[src/rtl/fastmul.sv]
// fastmul: sequential shift-add multiply-accumulate, xout = qin * yin + rin.
// Latency: 8 clocks from the accept edge to xout/done; one result per 9 cycles back-to-back.
// Backpressure: none; enbl is level-sampled in IDLE/DONE and ignored while busy.
module fastmul (
  input  logic        clk,
  input  logic        rst_n,
  input  logic        enbl,
  input  logic [7:0]  qin,
  input  logic [7:0]  yin,
  input  logic [7:0]  rin,
  output logic [15:0] xout,
  output logic        busy,
  output logic        done,
  output logic        err
);

  typedef enum logic [1:0] {
    S_IDLE = 2'd0,
    S_CALC = 2'd1,
    S_DONE = 2'd2
  } state_t;

  localparam logic [2:0] LAST_ITER = 3'd7;

  state_t      state_q, state_d;
  logic [15:0] acc_q, acc_d;
  logic [15:0] mcand_q, mcand_d;
  logic [7:0]  mplier_q, mplier_d;
  logic [2:0]  cnt_q, cnt_d;
  logic [15:0] xout_q, xout_d;
  logic        busy_q, busy_d;
  logic        done_q, done_d;
  logic        err_q, err_d;

  // Partial product for the current iteration and the running sum it produces.
  // The maximum result (255*255+255) fits in 16 bits, so no carry-out is kept.
  logic [15:0] addend;
  logic [15:0] sum;
  logic        can_accept;
  logic        operand_err;

  // Datapath helpers shared by the accept and iterate paths.
  always_comb begin
    addend      = mplier_q[0] ? mcand_q : 16'd0;
    sum         = acc_q + addend;
    can_accept  = (state_q == S_IDLE) || (state_q == S_DONE);
    // Flags operands that cannot have come from a valid division.
    operand_err = (yin == 8'd0) || (rin >= yin);
  end

  // Next-state and registered-output logic for the control FSM and datapath.
  always_comb begin
    state_d  = state_q;
    acc_d    = acc_q;
    mcand_d  = mcand_q;
    mplier_d = mplier_q;
    cnt_d    = cnt_q;
    xout_d   = xout_q;
    busy_d   = busy_q;
    err_d    = err_q;
    done_d   = 1'b0;

    unique case (state_q)
      S_IDLE, S_DONE: begin
        if (can_accept && enbl) begin
          // Operands are latched here; later input changes have no effect.
          acc_d    = {8'd0, rin};
          mcand_d  = {8'd0, yin};
          mplier_d = qin;
          cnt_d    = 3'd0;
          err_d    = operand_err;
          busy_d   = 1'b1;
          state_d  = S_CALC;
        end else begin
          state_d  = S_IDLE;
        end
      end

      S_CALC: begin
        // Always exactly 8 iterations, even if the multiplier runs out early,
        // so the latency is fixed regardless of operand values.
        acc_d    = sum;
        mcand_d  = mcand_q << 1;
        mplier_d = mplier_q >> 1;
        cnt_d    = cnt_q + 3'd1;
        if (cnt_q == LAST_ITER) begin
          xout_d  = sum;
          done_d  = 1'b1;
          busy_d  = 1'b0;
          state_d = S_DONE;
        end
      end

      default: begin
        state_d = S_IDLE;
        busy_d  = 1'b0;
      end
    endcase
  end

  // State register; synchronous reset aborts any operation in flight.
  always_ff @(posedge clk) begin
    if (!rst_n) begin
      state_q  <= S_IDLE;
      acc_q    <= 16'd0;
      mcand_q  <= 16'd0;
      mplier_q <= 8'd0;
      cnt_q    <= 3'd0;
      xout_q   <= 16'd0;
      busy_q   <= 1'b0;
      done_q   <= 1'b0;
      err_q    <= 1'b0;
    end else begin
      state_q  <= state_d;
      acc_q    <= acc_d;
      mcand_q  <= mcand_d;
      mplier_q <= mplier_d;
      cnt_q    <= cnt_d;
      xout_q   <= xout_d;
      busy_q   <= busy_d;
      done_q   <= done_d;
      err_q    <= err_d;
    end
  end

  assign xout = xout_q;
  assign busy = busy_q;
  assign done = done_q;
  assign err  = err_q;

endmodule

[config.mk]
export PLATFORM = asap7
export DESIGN_NAME = fastmul
export DESIGN_NICKNAME = d
export VERILOG_FILES = /design/src/rtl/fastmul.sv
export SDC_FILE = /design/constraint.sdc
export NUM_CORES = 1
export LEC_CHECK = 0
export BUFFER_PORTS_ARGS = -buffer_cell BUFx2_ASAP7_75t_R
export CAP_MARGIN = 20
export CORE_AREA = 2.5 2.5 16.2 16.4
export CORNER = TC
export DETAILED_ROUTE_END_ITERATION = 12
export DIE_AREA = 0 0 18.7 18.9
export PLACE_DENSITY_LB_ADDON = 0.1
export RECOVER_POWER = 100
export SYNTH_ARGS = -nofsm -noshare
export SYNTH_HDL_FRONTEND = slang
export SYNTH_SLANG_ARGS = --single-unit
export TNS_END_PERCENT = 10
[constraint.sdc]
# times in ps, capacitances in fF
create_clock -name clk -period 1151 [get_ports clk]
set_input_delay 230.2 -clock clk [delete_from_list [all_inputs] [get_ports clk]]
set_output_delay 230.2 -clock clk [all_outputs]
set_load 1 [all_outputs]
==> results.sh <==
export IMPL_root_buffer="BUFx4"
export IMPL_viasPerCell=7.07
export IMPL_power_density_nw_per_um2=2400
export IMPL_hold_viol=0
export IMPL_grt_pass1_wl_mm=2.30
export IMPL_yosys_area_share_simple=0.217
export IMPL_synthAdderAreaFrac=0.0236
export IMPL_syn_to_final_growth_pct=8.57
export IMPL_layout_nets=567
export IMPL_drt_iter0_markers=105
export IMPL_r2r_end="xout[12]"
export IMPL_synth_area_sq_um=64.2
export IMPL_synth_fp_nets=548
export IMPL_synth_compound_area_frac=0.291
export IMPL_fp_dieW_um=18.7
export IMPL_dieArea_sq_um=353
export IMPL_synthXorXnorAreaFrac=0.0861
export IMPL_ctsResizeCount=0
export IMPL_clkLatencyLatePin_ps=64
export IMPL_synthCells=520
export IMPL_grt_busiest_layer="M2"
export IMPL_worstPathArrival_ps=559
export IMPL_grtUsageTotal=0.0510
export IMPL_synthDistinctLibCells=36
export IMPL_p_leak_uw=0.0658
export IMPL_synth_area_leader_cell="DFFHQNx1"
export IMPL_coreArea_sq_um=184
export IMPL_clkSinkCount=64
export IMPL_portBuffers=45
export IMPL_clk_pin_slew_ps=22
export IMPL_synth_comb_area_leader="compound AO/OA/AOI/OAI gates"
export IMPL_ant_nets=0
export IMPL_crit_fanout=58
export IMPL_worstPathRequired_ps=1202
export IMPL_yosys_area_top_type_share=0.291
export IMPL_cp_end_kind="flip-flop"
export IMPL_place_gp_congestion=0.532
export IMPL_regArea_sq_um=18.7
export IMPL_worstHoldPathCells=2
export IMPL_post_cts_repair_setup_buffers=0
export IMPL_slew_headroom=0.373
export IMPL_rows=50
export IMPL_routed_wl_mm=1.47
export IMPL_clock_skew_ps=4.48
export IMPL_final_max_slew_viol_count=0
export IMPL_cts_hold_buf=0
export IMPL_r2r_start="mplier_q[0]"
export IMPL_ys_seq_elements=64
export IMPL_regToRegSetupSlack_ps=648
export IMPL_r2r_cells=9
export IMPL_cp_start_kind="input pin"
export IMPL_vias=4551
export IMPL_initial_core_util=0.348
export IMPL_wl_per_cell_um=2.28
export IMPL_m4_usage=0.0217
export IMPL_hold_start="mcand_q[15]"
export IMPL_netlist_top_cells_area="DFFHQNx1, AND2x2, XNOR2x2"
export IMPL_hold_class="flip-flop to flip-flop"
export IMPL_max_cap_violations=0
export IMPL_grt_pass1_vias=4267
export IMPL_ys_warn_count=1
export IMPL_critPathKind="input pin to flip-flop"
export IMPL_dp_hpwl_mm=1.07
export IMPL_first_pass_iters=4
export IMPL_grt_overflow_total=0
export IMPL_clock_path_buffers=2
export IMPL_holdWs_ps=71.1
export IMPL_diodes=0
export IMPL_status="completed"
export IMPL_n_fill_cell=966
export IMPL_period_share=0.441
export IMPL_ir_drop_uv=978
export IMPL_rsz0062_at_grt="false"
export IMPL_cts_made_buffers=9
export IMPL_hold_end="mcand_q[15]"
export IMPL_multi_input_area_sq_um=39.5
export IMPL_drive_gt1_frac=0.415
export IMPL_m2_usage=0.123
export IMPL_grt_max_degree=59
export IMPL_grtUsagem3=0.0926
export IMPL_die_h_um=18.9
export IMPL_fin_crit_ps=508
export IMPL_htree_levels=3
export IMPL_avgSynthCellArea_sq_um=0.123
export IMPL_ios=46
export IMPL_setup_tns_ps=0
export IMPL_ys_seq_area_frac=0.291
export IMPL_drc=0
export IMPL_max_freq_mhz=1970
export IMPL_finalSetupViolCount=0
export IMPL_cts_tree="built"
export IMPL_worst_pin_slew_ps=201
[registers in the layout, summed over array words and instances (netlist names)]
name	cells
acc_q	16
busy	1
cnt_q	3
done	1
err	1
mcand_q	16
mplier_q	8
state_q	2
xout	16
[layer usage]
metal	part of all wire	vias to the layer above	wire length (um)
M1	-	1826	-
M2	0.45	2501	654
M3	0.45	197	663
M4	0.079	27	116
M5	0.023	0	34
M6	0	0	0
M7	0	-	0
[where the power goes]
part	switching, uW	internal [uW]
logic	13.6	12.1
clock network	25.7	43.3
registers	3.99	68.8
total	43.3	124
[critical path, cell delays in order]
cell,delay [ps]
BUFx2,13
BUFx2,90
INVx1,117
OR4x1,65
AOI21x1,15
OR3x1,16
[synthesized netlist by cell type, drive strengths merged]
cell and number:
AOI211 7, NOR2 22, NAND2 15, AO32 22, OR4 5, AO211 2
OA22 1, AOI21 12, FA 1, OA21 30, XOR2 8, XNOR2 26
AO31 3, OAI22 10, INV 58, NAND3 1, OR2 21, OA31 2
NOR3 1, AO22 2, BUF 40, AO21 38, OR3 24, OAI21 6
AND2 42, AND3 16, MAJ 10, DFFHQN 64, OA211 21, AO221 3
AND4 7
[through the flow]
stage | power, uW | setup slack (ps) | utilization | cells | instance area [sq um]
3_5_place_dp | 101 | 624 | 0.365 | 628 | 67.3
3_3_place_gp | 101 | 626 | 0.365 | 628 | 67.3
4_1_cts | 169 | 683 | 0.379 | 644 | 69.8
6_report | 167 | 643 | 0.378 | 644 | 69.6
2_1_floorplan | 98.4 | 701 | - | 520 | 64.2
5_1_grt | 173 | 624 | 0.378 | 644 | 69.6
[kinds of logic (layout without fill, tap and decap cells)]
| logic type | count (synthesis) | in the layout |
|---|---|---|
| compound gates | 159 | 159 |
| xor+xnor | 34 | 34 |
| fa+ha+maj | 11 | 11 |
| buf+inv | 98 | 122 |
| flops | 64 | 64 |
| simple gates | 154 | 154 |
[placed cells by master (no fill, tap or decap), types with 9 or more instances in the layout]
cell / instances
DFFHQNx1: 64
INVx1: 58
BUFx2: 49
AND2x2: 42
AO21x1: 38
OA21x2: 30
OR3x1: 23
NOR2x1: 22
AO32x1: 22
OR2x2: 21
XNOR2x2: 21
OA211x2: 21
AND3x1: 16
NAND2x1: 15
AOI21x1: 12
OAI22x1: 10
MAJx2: 10
BUFx4: 9
[area by class of cell]
type                       count  area share
clock buffer                  15      0.0356
clock inverter                 1     0.00105
inverter                      58      0.0364
multi-input combinational    358       0.567
sequential                    64       0.268
tap                          100      0.0419
timing repair buffer          48      0.0502
[worst max-delay path by stage]
stage,from,endpoint,slack [ps],cells after the start
after floorplan,mplier_q[0],xout[6],701,12
after global placement,rst_n,xout[13],626,6
after detailed placement,rst_n,xout[13],624,6
after CTS,state_q[0],xout[13],683,8
after global routing,mplier_q[0],xout[12],624,9
final,rst_n,xout[13],643,6
Power figures use the tool's default switching activity.
